File: src/rtl/fir_share_sequencer_if.sv
// Handshake bundle between the pin mapping, the shared FIR and the sequencer.
// slave  : sequencer side.
// master : environment side (requesters, FIR instance, result consumer).
// fir_err exists only when FIR_SHARE_TIMEOUT_EN is defined.
interface fir_share_sequencer_if #(
  parameter int DATA_W = 6,
  parameter int OUT_W  = 8
);
  logic [DATA_W-1:0] ch0_tdata;
  logic              ch0_tvalid;
  logic              ch0_tready;
  logic [DATA_W-1:0] ch1_tdata;
  logic              ch1_tvalid;
  logic              ch1_tready;
  logic [DATA_W-1:0] fir_tdata;
  logic              fir_tvalid;
  logic              fir_tready;
  logic [OUT_W-1:0]  fir_rdata;
  logic [OUT_W-1:0]  res_tdata;
  logic              res_tchan;
  logic              res_tvalid;
  logic              res_tready;
  logic              busy;
`ifdef FIR_SHARE_TIMEOUT_EN
  logic              fir_err;
`endif

  modport slave (
    input  ch0_tdata, ch0_tvalid, output ch0_tready,
    input  ch1_tdata, ch1_tvalid, output ch1_tready,
    output fir_tdata, fir_tvalid, input fir_tready, fir_rdata,
    output res_tdata, res_tchan, res_tvalid, input res_tready,
    output busy
`ifdef FIR_SHARE_TIMEOUT_EN
    , output fir_err
`endif
  );

  modport master (
    output ch0_tdata, ch0_tvalid, input ch0_tready,
    output ch1_tdata, ch1_tvalid, input ch1_tready,
    input  fir_tdata, fir_tvalid, output fir_tready, fir_rdata,
    input  res_tdata, res_tchan, res_tvalid, output res_tready,
    input  busy
`ifdef FIR_SHARE_TIMEOUT_EN
    , input fir_err
`endif
  );
endinterface

File: src/rtl/fir_share_sequencer.sv
// Time-shares one FIR between two requesters with round-robin arbitration.
// One sample is in flight at a time: accept -> issue to FIR -> wait the fixed
// pipeline latency -> capture and hold the tagged result until taken.
// Optional build macro FIR_SHARE_TIMEOUT_EN adds an issue watchdog and a
// sticky fir_err flag.
//
// state  | meaning
// IDLE   | arbitrate, accept one sample from ch0 or ch1
// ISSUE  | sample presented to the FIR, waiting for fir_tready
// WAIT   | counting down the FIR pipeline latency
// OUTPUT | result held on res_* until res_tready
module fir_share_sequencer #(
  parameter int DATA_W      = 6,
  parameter int OUT_W       = 8,
  parameter int FIR_LATENCY = 4,
  parameter int CNT_W       = 3,
  parameter int TIMEOUT_CYC = 15
) (
  input  logic                   clk,
  input  logic                   reset,
  fir_share_sequencer_if.slave   bus
);

  // Reject parameter sets the latency counter or watchdog cannot represent.
  if (FIR_LATENCY < 1 || (2 ** CNT_W) <= FIR_LATENCY || TIMEOUT_CYC < 1) begin : g_param_check
    $error("fir_share_sequencer: illegal FIR_LATENCY/CNT_W/TIMEOUT_CYC");
  end

  typedef enum logic [1:0] {IDLE, ISSUE, WAIT, OUTPUT} state_t;

  state_t            r_state;
  state_t            w_next;
  logic              r_last_grant;
  logic              r_chan;
  logic [DATA_W-1:0] r_sample;
  logic [CNT_W-1:0]  r_cnt;
  logic              r_fir_tvalid;
  logic [OUT_W-1:0]  r_res_tdata;
  logic              r_res_tchan;
  logic              r_res_tvalid;

  logic              w_grant;
  logic              w_accept;
  logic              w_ch0_tready;
  logic              w_ch1_tready;
  logic              w_timeout;

  // ch1 wins only when ch0 is idle or ch0 had the previous grant.
  assign w_grant = bus.ch1_tvalid & (~bus.ch0_tvalid | ~r_last_grant);

`ifdef FIR_SHARE_TIMEOUT_EN
  localparam int WD_W = $clog2(TIMEOUT_CYC + 1);
  logic [WD_W-1:0] r_wd;
  logic            r_fir_err;

  // Last stalled ISSUE cycle before the watchdog limit drops the sample.
  assign w_timeout = (r_state == ISSUE) & ~bus.fir_tready &
                     (r_wd == WD_W'(TIMEOUT_CYC - 1));

  // Watchdog counts stalled ISSUE cycles; fir_err is sticky until reset.
  always_ff @(posedge clk or posedge reset) begin
    if (reset) begin
      r_wd      <= '0;
      r_fir_err <= 1'b0;
    end else begin
      if (w_accept)
        r_wd <= '0;
      else if (r_state == ISSUE && !bus.fir_tready)
        r_wd <= r_wd + 1'b1;
      if (w_timeout)
        r_fir_err <= 1'b1;
    end
  end

  assign bus.fir_err = r_fir_err;
`else
  assign w_timeout = 1'b0;
`endif

  // State register.
  always_ff @(posedge clk or posedge reset) begin
    if (reset) r_state <= IDLE;
    else       r_state <= w_next;
  end

  // Next-state decode and combinational accept strobes.
  always_comb begin
    w_next       = r_state;
    w_accept     = 1'b0;
    w_ch0_tready = 1'b0;
    w_ch1_tready = 1'b0;
    case (r_state)
      IDLE: begin
        w_ch0_tready = bus.ch0_tvalid & ~w_grant;
        w_ch1_tready = w_grant;
        if (bus.ch0_tvalid || bus.ch1_tvalid) begin
          w_accept = 1'b1;
          w_next   = ISSUE;
        end
      end
      ISSUE: begin
        if (bus.fir_tready) w_next = WAIT;
        else if (w_timeout) w_next = IDLE;
      end
      WAIT: begin
        if (r_cnt == '0) w_next = OUTPUT;
      end
      OUTPUT: begin
        if (bus.res_tready) w_next = IDLE;
      end
      default: w_next = IDLE;
    endcase
  end

  // Datapath: sample capture, FIR issue, latency countdown, result capture.
  always_ff @(posedge clk or posedge reset) begin
    if (reset) begin
      r_last_grant <= 1'b1;
      r_chan       <= 1'b0;
      r_sample     <= '0;
      r_cnt        <= '0;
      r_fir_tvalid <= 1'b0;
      r_res_tdata  <= '0;
      r_res_tchan  <= 1'b0;
      r_res_tvalid <= 1'b0;
    end else begin
      case (r_state)
        IDLE: begin
          if (w_accept) begin
            r_sample     <= w_grant ? bus.ch1_tdata : bus.ch0_tdata;
            r_chan       <= w_grant;
            r_last_grant <= w_grant;
            r_fir_tvalid <= 1'b1;
          end
        end
        ISSUE: begin
          if (bus.fir_tready) begin
            r_fir_tvalid <= 1'b0;
            r_cnt        <= CNT_W'(FIR_LATENCY - 1);
          end else if (w_timeout) begin
            r_fir_tvalid <= 1'b0;
          end
        end
        WAIT: begin
          if (r_cnt == '0) begin
            r_res_tdata  <= bus.fir_rdata;
            r_res_tchan  <= r_chan;
            r_res_tvalid <= 1'b1;
          end else begin
            r_cnt <= r_cnt - 1'b1;
          end
        end
        OUTPUT: begin
          if (bus.res_tready) r_res_tvalid <= 1'b0;
        end
        default: ;
      endcase
    end
  end

  assign bus.ch0_tready = w_ch0_tready;
  assign bus.ch1_tready = w_ch1_tready;
  assign bus.fir_tdata  = r_sample;
  assign bus.fir_tvalid = r_fir_tvalid;
  assign bus.res_tdata  = r_res_tdata;
  assign bus.res_tchan  = r_res_tchan;
  assign bus.res_tvalid = r_res_tvalid;
  assign bus.busy       = (r_state != IDLE);

endmodule

File: src/flat_wrapper.sv
// flat-port wrapper written by rule: the top's interface ports become plain ports
module fir_share_sequencer_flat 
#(
  parameter int DATA_W      = 6,
  parameter int OUT_W       = 8,
  parameter int FIR_LATENCY = 4,
  parameter int CNT_W       = 3,
  parameter int TIMEOUT_CYC = 15
)
  (clk, reset, bus_ch0_tdata, bus_ch0_tvalid, bus_ch0_tready, bus_ch1_tdata, bus_ch1_tvalid, bus_ch1_tready, bus_fir_tdata, bus_fir_tvalid, bus_fir_tready, bus_fir_rdata, bus_res_tdata, bus_res_tchan, bus_res_tvalid, bus_res_tready, bus_busy);
  fir_share_sequencer_if #(.DATA_W(DATA_W), .OUT_W(OUT_W)) bus_i ();
  input  logic clk;
  input  logic reset;
  input wire logic [$bits(bus_i.ch0_tdata)-1:0] bus_ch0_tdata;
  input wire logic [$bits(bus_i.ch0_tvalid)-1:0] bus_ch0_tvalid;
  output wire logic [$bits(bus_i.ch0_tready)-1:0] bus_ch0_tready;
  input wire logic [$bits(bus_i.ch1_tdata)-1:0] bus_ch1_tdata;
  input wire logic [$bits(bus_i.ch1_tvalid)-1:0] bus_ch1_tvalid;
  output wire logic [$bits(bus_i.ch1_tready)-1:0] bus_ch1_tready;
  output wire logic [$bits(bus_i.fir_tdata)-1:0] bus_fir_tdata;
  output wire logic [$bits(bus_i.fir_tvalid)-1:0] bus_fir_tvalid;
  input wire logic [$bits(bus_i.fir_tready)-1:0] bus_fir_tready;
  input wire logic [$bits(bus_i.fir_rdata)-1:0] bus_fir_rdata;
  output wire logic [$bits(bus_i.res_tdata)-1:0] bus_res_tdata;
  output wire logic [$bits(bus_i.res_tchan)-1:0] bus_res_tchan;
  output wire logic [$bits(bus_i.res_tvalid)-1:0] bus_res_tvalid;
  input wire logic [$bits(bus_i.res_tready)-1:0] bus_res_tready;
  output wire logic [$bits(bus_i.busy)-1:0] bus_busy;
  assign bus_i.ch0_tdata = bus_ch0_tdata;
  assign bus_i.ch0_tvalid = bus_ch0_tvalid;
  assign bus_ch0_tready = bus_i.ch0_tready;
  assign bus_i.ch1_tdata = bus_ch1_tdata;
  assign bus_i.ch1_tvalid = bus_ch1_tvalid;
  assign bus_ch1_tready = bus_i.ch1_tready;
  assign bus_fir_tdata = bus_i.fir_tdata;
  assign bus_fir_tvalid = bus_i.fir_tvalid;
  assign bus_i.fir_tready = bus_fir_tready;
  assign bus_i.fir_rdata = bus_fir_rdata;
  assign bus_res_tdata = bus_i.res_tdata;
  assign bus_res_tchan = bus_i.res_tchan;
  assign bus_res_tvalid = bus_i.res_tvalid;
  assign bus_i.res_tready = bus_res_tready;
  assign bus_busy = bus_i.busy;
  fir_share_sequencer #(.DATA_W(DATA_W), .OUT_W(OUT_W), .FIR_LATENCY(FIR_LATENCY), .CNT_W(CNT_W), .TIMEOUT_CYC(TIMEOUT_CYC)) u_core (.clk(clk), .reset(reset), .bus(bus_i));
endmodule
File: config.mk
export PLATFORM = asap7
export DESIGN_NAME = fir_share_sequencer_flat
export DESIGN_NICKNAME = d
export VERILOG_FILES = /design/src/rtl/fir_share_sequencer_if.sv /design/src/rtl/fir_share_sequencer.sv /design/src/flat_wrapper.sv
export SDC_FILE = /design/constraint.sdc
export NUM_CORES = 1
export LEC_CHECK = 0
export BUFFER_PORTS_ARGS = -buffer_cell BUFx2_ASAP7_75t_R
export CAP_MARGIN = 0
export CORE_ASPECT_RATIO = 1.75
export CORE_MARGIN = 0.5
export CORE_UTILIZATION = 30
export CORNER = BC
export CTS_CLUSTER_DIAMETER = 5
export DETAILED_ROUTE_END_ITERATION = 10
export MAX_ROUTING_LAYER = M5
export PLACE_DENSITY_LB_ADDON = 0.2
export SETUP_SLACK_MARGIN = 30.0
export SYNTH_ARGS = -nofsm -noshare
export SYNTH_HDL_FRONTEND = slang
export SYNTH_SLANG_ARGS = --single-unit
File: constraint.sdc
# times in ps, capacitances in fF
create_clock -name clk -period 370 [get_ports clk]
set_input_delay 55.5 -clock clk [delete_from_list [all_inputs] [get_ports clk]]
set_output_delay 55.5 -clock clk [all_outputs]
set_load 1 [all_outputs]
==> results.tsv, run 1 <==
stage	metric	value	unit
clocking	cts_root_buf	BUFx2	
flow_run	maxCapViolCount	0	
floorplanning	dieHeight	11.3	microns
floorplanning	fp.dieW	6.89	microns
clocking	cts_tree	built	
drt	wl_m3	170	microns
layout	multi_input_area	7.00	sq um
timing	fin_skew	3.36	ps
drt	wl_per_cell	1.24	microns
floorplanning	core	59.8	sq um
clocking	cts_htree_levels	1	
clocking	post_cts_resized	0	
layout	area.sequential	9.10	sq um
place	place_congestion	0.517	
drt	ant_nets	0	
clocking	clock_sinks	24	
place	placed_area	23.9	sq um
floorplanning	row_count	38	
drt	dr_total_vias	1301	
status	status	finished, final reports clean	
layout	stdcell_area	24.3	sq um
synth	synth_area_per_cell	0.142	sq um
timing	fin_crit	225	ps
timing	fmax	4.45	GHz
layout	final_cell_mix	BUFx2, INVx1, DFFASRHQNx1, TIEHIx1, AO21x1	
place	port_buffers	45	
critical_path	path_class	reg2out	
hold_path	hp-class	in2reg	
timing	worst_slack	145	ps
floorplanning	start_util	30.5	%
layout	drive_gt1_share	34.2	%
timing	worst_pin_slew	151	ps
timing	fin_setup_tns	0	ps
critical_path	cp-start-kind	flip-flop	
synth	netlist_area	18.2	sq um
drt	first_pass_iters	2	
clocking	postCtsHoldBufs	0	
synth	synth_warnings	1	
power	peakVddDrop	6.50	mV
critical_path	crit_required	315	ps
timing	whs	29.8	ps
layout	layout_commonest_cell	BUFx2	
layout	fillCellCount	353	
drt	routed_wl	334	microns
layout	final_nets	220	
layout	diodes	0	
drt	drcViolationCount	0	
timing	final-setup-viol-count	0	
global_routing	grt_pass1_wl	542	microns
critical_path	path_max_fanout	11	
timing	fin_crit_sh	60.7	%
timing	hold_viol	0	
critical_path	arrival	169	ps
clocking	cts_buffers	3	
power	power_density	20900	mW/mm^2
drt	drt-initial-drc-count	10	
clocking	clk_pin_slew_worst_paths	30	ps
global_routing	grt_pass1_vias	1252	
floorplanning	io_pins	46	
synth	synthCells	128	
drt	wl_m2	130	microns
clocking	cts_setup_buffers	0	
timing	slew_viol_final	0	
place	dp_hpwl	266	microns
synth	seq_area_frac_synth	49.9	%
clocking	clock_latency	37	ps
place	place_worst_setup_slack	169	ps
global_routing	grt.total_usage	7.19	%
global_routing	overflow	0	
synth	synth-seq-cells	24	
floorplanning	dieArea	77.9	sq um
synth	yosysUniqueCellTypes	25	
global_routing	grt_max_degree	25	
critical_path	cp-end-kind	output port	
power	leakagePower	9.82	nW
layout	syn_to_final_growth	33.4	%
clocking	cts_buffer_depth	2	
drt	dr_wl_m4	15	microns
drt	viasPerCell	4.84	
timing	max_slew_margin	52.7	%
timing	rsz0062_at_grt	no	
[worst max-delay path, cell delays in order, from the launching register on]
cell,delay (ps)
DFFASRHQNx1,72
AND2x4,29
AND2x2,17
BUFx2,15
[path summary, 6_finish.rpt]
check                                                      end                                start  depth (start not counted)  slack (ps)
setup / recovery                                bus_ch1_tready        u_core.r_state[1]$_DFFE_PP0P_                          3         145
hold / removal             u_core.bus.res_tdata[2]$_DFFE_PP0P_                     bus_fir_rdata[2]                          2          30
setup reg to reg             u_core.bus.res_tvalid$_DFFE_PP0P_        u_core.r_state[1]$_DFFE_PP0P_                          4         168
hold reg to reg            u_core.bus.fir_tdata[3]$_DFFE_PP0P_  u_core.bus.fir_tdata[3]$_DFFE_PP0P_                          1          38
max in group asynchronous      u_core.r_last_grant$_DFFE_PP1P_                                reset                          2         264
min in group asynchronous  u_core.bus.res_tdata[2]$_DFFE_PP0P_                                reset                          2          51
[kinds of logic after synthesis]
family,synth area share (%)
compound gates,27.0
other cells,0.240
buf+inv,11.4
flops,49.9
simple gates,11.4
[cell usage after synthesis (all sizes together)]
cell        n  share of area (%)
NOR2        2               0.96
AOI21       7                4.5
INV        28                7.0
AND2        3                1.8
BUF         7                4.5
AO221       2                1.6
OAI21       1               0.64
DFFASRHQN  24                 50
TIEHI       1               0.24
AO21       17                8.2
OR2         1               0.48
OR3         2               0.96
OA211       1               0.64
NAND2      12                5.8
AOI211      1               0.96
AND3        2               0.96
OA21       10                5.6
AOI22       6                4.8
AND4        1               0.56
[sequential cells by signal (all words and copies together) (netlist names), 2 cells and up]
register	flops
u_core.bus.res_tdata	8
u_core.r_cnt	3
u_core.r_state	2
u_core.bus.fir_tdata	6
[layout make-up]
type	count	area share (%)
clock buffer	4	1.62
inverter	28	5.22
tap	76	9.12
timing repair buffer	45	13.5
sequential	24	37.4
multi-input combinational	68	28.8
tie	24	4.32
[power breakdown]
group / internal [W] / total [W] / switching [W] / leakage, nW
clock: 0.0000233 / 0.0000530 / 0.0000297 / 0.283
sequential: 0.000171 / 0.000208 / 0.0000368 / 2.86
combinational: 0.000129 / 0.000247 / 0.000118 / 6.68
[metal layers]
metal | vias to the layer above | part of all wire [%] | global-route usage [%]
M1 | 516 | - | -
M2 | 700 | 39 | 12.0
M3 | 54 | 51 | 10.9
M4 | 31 | 4.5 | 1.53
M5 | 0 | 5.4 | 2.69
M6 | 0 | 0 | -
M7 | - | 0 | -
[stage by stage]
| stage | utilization [%] | total power [W] | cells |
|---|---|---|---|
| 2_1_floorplan | - | 0.000412 | 151 |
| 3_3_place_gp | 40.0 | 0.000461 | 265 |
| 5_1_grt | 40.6 | 0.000529 | 269 |
| 3_5_place_dp | 40.0 | 0.000461 | 265 |
| 6_report | 40.6 | 0.000507 | 269 |
| 4_1_cts | 40.6 | 0.000512 | 269 |
Note: power is estimated with default switching activity, not from simulation.
==> inputs of run 2 (changes only) <==
Clock period 370 ps to 220 ps, I/O delays scaled along.
==> run 2 against run 1 <==
Against the previous run:
- core utilization is 1.6 points higher
- highest routed layer unchanged
- combinational power is 89% higher
- critical path type unchanged
- largest power group unchanged
- sequential cell count is the same
==> results.tsv, run 2 (synthesis gave the netlist of run 1 again) <==
stage	metric	value	unit
drt	first_pass_iters	3	
timing	slew_viol_final	0	
layout	final_cell_mix	BUFx2, INVx1, DFFASRHQNx1, TIEHIx1, AO21x1	
hold_path	hold_depth	3	
place	dp_cells	269	
power	combPwrFrac	52.3	%
global_routing	grt_pass1_wl	588	microns
timing	fin_crit_sh	81.9	%
global_routing	overflow	0	
critical_path	slowest_stage	DFFASRHQNx1	
timing	max_slew_margin	73.5	%
timing	fin_setup_tns	0	ps
critical_path	cp-start-kind	flip-flop	
power	total_power	0.000892	W
flow_run	maxCapViolCount	0	
place	place_worst_setup_slack	51.9	ps
clocking	cts_buffers	3	
critical_path	crit-reg2reg-launch	u_core.r_state[0]$_DFFE_PP0P_	
timing	hold_viol	0	
drt	dr_total_vias	1352	
layout	fin_cells	280	
critical_path	path_max_fanout	4	
drt	wl_per_cell	1.23	microns
clocking	post_cts_resized	0	
global_routing	gr-usage-m3	12.6	%
timing	final-setup-viol-count	0	
critical_path	crit_buf_inv	1	
layout	largest_register_ff_count	8	
clocking	cts_buffer_depth	2	
critical_path	arrival	147	ps
floorplanning	dieArea	77.9	sq um
drt	ant_nets	0	
critical_path	r2r_slack	40	ps
global_routing	grt_max_degree	16	
place	place_congestion	0.518	
clocking	postCtsHoldBufs	0	
power	power_frac_clock	9.9	%
timing	whs	8.45	ps
power	internal_power	0.000574	W
floorplanning	start_util	30.5	%
drt	viasPerCell	4.83	
place	dp_hpwl	276	microns
clocking	cts_root_buf	BUFx2	
power	power_density	35300	mW/mm^2
power	leakagePower	10.6	nW
place	port_buffers	45	
layout	final_nets	231	
global_routing	top_usage_layer	M3	
timing	fin_crit	180	ps
power	p_seq_share	37.9	%
critical_path	cp-end-kind	output port	
power	peakVddDrop	10.0	mV
layout	layout_commonest_cell	BUFx2	
critical_path	critPathMaxStageDelay	56	ps
layout	syn_to_final_growth	38.6	%
critical_path	crit_path_cell_trace	AND2x4 > AND2x2 > BUFx2	
clocking	cts_htree_levels	1	
hold_path	hp-start	bus_ch1_tdata[2]	
floorplanning	fp.dieW	6.89	microns
power	p_sw	0.000318	W
timing	fmax	5.55	GHz
drt	routed_wl	343	microns
global_routing	grt.total_usage	7.71	%
layout	diodes	0	
critical_path	timing.critical_path.from	u_core.r_state[1]$_DFFE_PP0P_	
timing	worst_slack	39.8	ps
clocking	cts_tree	built	
clocking	clk_pin_slew_worst_paths	30	ps
power	p_sw_share	35.7	%
critical_path	crit_required	187	ps
floorplanning	core	59.8	sq um
critical_path	rr_worst_depth	5	
critical_path	path_class	reg2out	
drt	drt-initial-drc-count	41	
layout	drive_gt1_share	37.7	%
hold_path	hp-class	in2reg	
clocking	clock_latency	36	ps
global_routing	grt_pass1_vias	1375	
clocking	clock_sinks	24	
global_routing	grtUsagem4	1.53	%
layout	fillCellCount	384	
timing	worst_pin_slew	84.8	ps
global_routing	m2_usage	12.1	%
hold_path	holdPathEnd	u_core.bus.fir_tdata[2]$_DFFE_PP0P_	
critical_path	critical-path-top-delay-family	flip-flops	
critical_path	r2r-end	u_core.bus.res_tvalid$_DFFE_PP0P_	
timing	rsz0062_at_grt	no	
floorplanning	io_pins	46	
floorplanning	row_count	38	
status	status	finished, final reports clean	
drt	drcViolationCount	0	
floorplanning	dieHeight	11.3	microns
timing	fin_skew	3.60	ps
-- run 2: cell types whose count changed in the layout (fill, tap and decap cells not counted) --
cell	previous run	this run
BUFx3	0	11
-- run 2: worst register-to-register path: stages (launching register included) --
cell and delay [ps]:
DFFASRHQNx1 54, BUFx3 18, AND4x1 26, NAND2x1 25
OA211x2 37, INVx1 6
-- run 2: area by class of cell --
type                            instances  area (sq um)  area share (%)
Sequential cell                        24          9.10            36.0
Multi-Input combinational cell         68          7.00            27.7
Timing Repair Buffer                   56          4.24            16.8
Tap cell                               76          2.22            8.77
Inverter                               28          1.27            5.02
Tie cell                               24          1.05            4.15
Clock buffer                            4         0.394            1.56
-- run 2: timing repair --
action,CTS,global route
pin swaps,1,1
setup buffers,2,5
hold endpoints to repair,0,0
endpoints found under the setup margin,2,2
-- run 2: stage by stage --
step / utilization (%) / instance area (sq um)
floorplan: - / 19.2
global placement: 40.5 / 24.3
detailed placement: 40.5 / 24.3
CTS: 41.5 / 24.8
global route: 42.2 / 25.3
finish: 42.2 / 25.3
-- run 2: how the worst max path moves through the flow --
stage | end | slack [ps] | cells after the start
finish | bus_ch1_tready | 40 | 3
floorplan | u_core.r_state[0]$_DFFE_PP0P_ | 59 | 6
CTS | bus_ch0_tready | 31 | 3
global placement | u_core.bus.fir_tdata[5]$_DFFE_PP0P_ | 53 | 5
global route | bus_ch1_tready | 33 | 3
detailed placement | u_core.bus.fir_tdata[1]$_DFFE_PP0P_ | 52 | 5
-- run 2: power groups by stage --
stage	combinational, W	clock (W)	sequential, W
after floorplan	0.000353	0	0.000340
after global placement	0.000439	0	0.000348
after detailed placement	0.000440	0	0.000349
after CTS	0.000449	0.0000902	0.000342
after global routing	0.000495	0.0000933	0.000344
final	0.000466	0.0000879	0.000338
-- run 2: routing by layer --
| layer | share of wire, % | wire (microns) | vias up |
|---|---|---|---|
| M1 | - | - | 538 |
| M2 | 36 | 125 | 722 |
| M3 | 53 | 182 | 61 |
| M4 | 5.2 | 18 | 31 |
| M5 | 4.7 | 16 | 0 |
| M6 | 0 | 0 | 0 |
| M7 | 0 | 0 | - |
==> inputs of run 3 (changes only) <==
Clock period 220 ps to 149 ps, I/O delays scaled along.
==> run 3 against run 2 <==
Against the previous run:
- register-to-register slack lost 51 ps
- total power grew 96%
- clock-buffer cell count is the same
- first-iteration DRC count shrank 20%
- global-route usage grew 0.67 points
- sequential cell count is the same
- via count grew 17%
- non-clock buffer count grew 57
- die area is the same
- critical path type unchanged
- the run now ends with negative setup slack unresolved
- clock skew shrank 0.43 ps
- sequential power grew 43%
- critical path depth grew 1
==> results.tsv, run 3 (synthesis gave the netlist of run 1 again) <==
stage	metric	value	unit
status	status	finished, violations left	
status	violations	negative setup slack	
timing	fin_skew	3.17	ps
timing	rsz0062_at_grt	yes	
global_routing	grt_pass1_wl	645	microns
place	port_buffers	45	
critical_path	crit-reg2reg-launch	u_core.r_state[0]$_DFFE_PP0P_	
timing	hold_viol	0	
timing	fin_crit	168	ps
critical_path	cp-start-kind	flip-flop	
drt	dr_total_vias	1577	
layout	diodes	0	
floorplanning	dieHeight	11.3	microns
critical_path	path_max_fanout	3	
layout	final_cell_mix	BUFx3, BUFx2, INVx1, DFFASRHQNx1, TIEHIx1	
critical_path	timing.critical_path.from	u_core.r_last_grant$_DFFE_PP1P_	
floorplanning	core	59.8	sq um
floorplanning	dieArea	77.9	sq um
layout	stdcell_area	31.7	sq um
drt	viasPerCell	4.68	
critical_path	critPathCapture	bus_ch0_tready	
floorplanning	row_count	38	
drt	routed_wl	387	microns
power	internal_power	0.00118	W
timing	worst_pin_slew	53.8	ps
layout	drive_gt1_share	53.3	%
power	peakVddDrop	27.2	mV
power	power_density	55200	mW/mm^2
power	combPwrFrac	65.0	%
place	place_congestion	0.558	
layout	final_nets	288	
clocking	cts_tree	built	
timing	final-setup-viol-count	17	
clocking	clock_sinks	24	
drt	drcViolationCount	0	
clocking	cts_root_buf	BUFx2	
timing	fmax	5.96	GHz
critical_path	rr_worst_depth	5	
critical_path	arrival	145	ps
timing	fin_crit_sh	113	%
power	p_sw_share	32.3	%
critical_path	cp_common_cell	BUFx3	
power	total_power	0.00175	W
drt	wl_per_cell	1.15	microns
power	leakagePower	17.0	nW
flow_run	maxCapViolCount	0	
clocking	cts_buffer_depth	2	
place	place_worst_setup_slack	1.80	ps
drt	drt-initial-drc-count	33	
timing	max_slew_margin	83.2	%
floorplanning	io_pins	46	
global_routing	overflow	0	
global_routing	grt_pass1_vias	1531	
layout	largest_register_ff_count	8	
critical_path	slowest_stage	DFFASRHQNx1	
clocking	cts_buffers	3	
power	power_frac_clock	7.4	%
layout	syn_to_final_growth	73.8	%
timing	worst_slack	-18.8	ps
timing	slew_viol_final	0	
floorplanning	fp.dieW	6.89	microns
clocking	clock_latency	36	ps
power	p_seq_share	27.6	%
hold_path	hp-class	in2reg	
place	placed_area	25.7	sq um
clocking	clk_pin_slew_worst_paths	29	ps
critical_path	r2r_slack	-11	ps
place	dp_hpwl	281	microns
clocking	cts_htree_levels	1	
critical_path	critPathMaxStageDelay	50	ps
critical_path	crit_path_cell_trace	BUFx3 > OAI21x1 > AND3x1 > BUFx3	
layout	layout_commonest_cell	BUFx3	
critical_path	r2r-end	u_core.bus.res_tdata[2]$_DFFE_PP0P_	
critical_path	crit_required	127	ps
power	p_sw	0.000565	W
drt	first_pass_iters	3	
critical_path	path_class	reg2out	
critical_path	cp-end-kind	output port	
drt	ant_nets	0	
global_routing	grt_max_degree	18	
global_routing	grt.total_usage	8.38	%
floorplanning	start_util	30.5	%
## run 3: cell count changes in the layout (fill, tap and decap cells not counted), moves of 2 or more
cell     previous run  this run
AND2x2              2         0
AND2x4              1         3
BUFx3              11        54
BUFx12f             0         2
NAND2x1            12         9
NAND2x2             0         3
BUFx6f              0        11
## run 3: worst min-delay path by stage
stage	startpoint	to	slack [ps]	cells after the start
finish	bus_res_tready	u_core.r_state[1]$_DFFE_PP0P_	3	3
global route	bus_res_tready	u_core.r_state[1]$_DFFE_PP0P_	0.8	3
CTS	bus_res_tready	u_core.r_state[1]$_DFFE_PP0P_	2	3
detailed placement	reset	u_core.bus.res_tdata[0]$_DFFE_PP0P_	34	2
global placement	reset	u_core.bus.res_tdata[0]$_DFFE_PP0P_	33	2
floorplan	bus_ch1_tdata[2]	u_core.bus.fir_tdata[2]$_DFFE_PP0P_	27	2
## run 3: per-layer routing
| layer | part of all wire, % | track usage [%] | routed length, microns |
|---|---|---|---|
| M7 | 0 | - | 0 |
| M6 | 0 | - | 0 |
| M5 | 1.8 | 1.54 | 7 |
| M4 | 5.7 | 1.64 | 22 |
| M3 | 57 | 15.4 | 220 |
| M2 | 35 | 12.3 | 136 |
## run 3: area by class of cell
cell class / count / area [sq um]
clock buffers: 4 / 0.394
fillers: 312 / 28.2
inverters: 28 / 1.31
multi-input cells: 68 / 7.39
flip-flops and latches: 24 / 9.10
well taps: 76 / 2.22
tie cells: 24 / 1.05
repair buffers: 113 / 10.2
## run 3: critical path, delay by kind of cell (launching register included)
kind	cells	cell delay [ps]
AOI/OAI and AO/OA	1	10
DFF	1	50
buffers and inverters	2	30
and+or+nand+nor	1	19
## run 3: timing repair
action	4_1_cts	5_1_grt
hold endpoints to repair	21	0
setup buffers	19	7
cloned	2	0
hold buffers	21	0
pin swaps	11	5
gates resized for setup	42	6
setup endpoints to repair	44	44
## run 3: per-stage QoR
stage | instances | util [%] | hold WS [ps] | setup TNS, ps
global placement | 284 | 43.0 | 33.2 | 0
CTS | 330 | 51.5 | 2.02 | -136
global route | 337 | 52.9 | 0.777 | -212
floorplan | 151 | - | 26.6 | -87.6
detailed placement | 284 | 43.0 | 33.9 | 0
finish | 337 | 52.9 | 2.89 | -135
## run 3: power groups by stage
| stage | sequential, W | clock [W] | combinational, W |
|---|---|---|---|
| CTS | 0.000486 | 0.000134 | 0.00106 |
| finish | 0.000482 | 0.000129 | 0.00114 |
| detailed placement | 0.000504 | 0 | 0.000753 |
| floorplan | 0.000502 | 0 | 0.000526 |
| global placement | 0.000504 | 0 | 0.000752 |
| global route | 0.000490 | 0.000142 | 0.00118 |
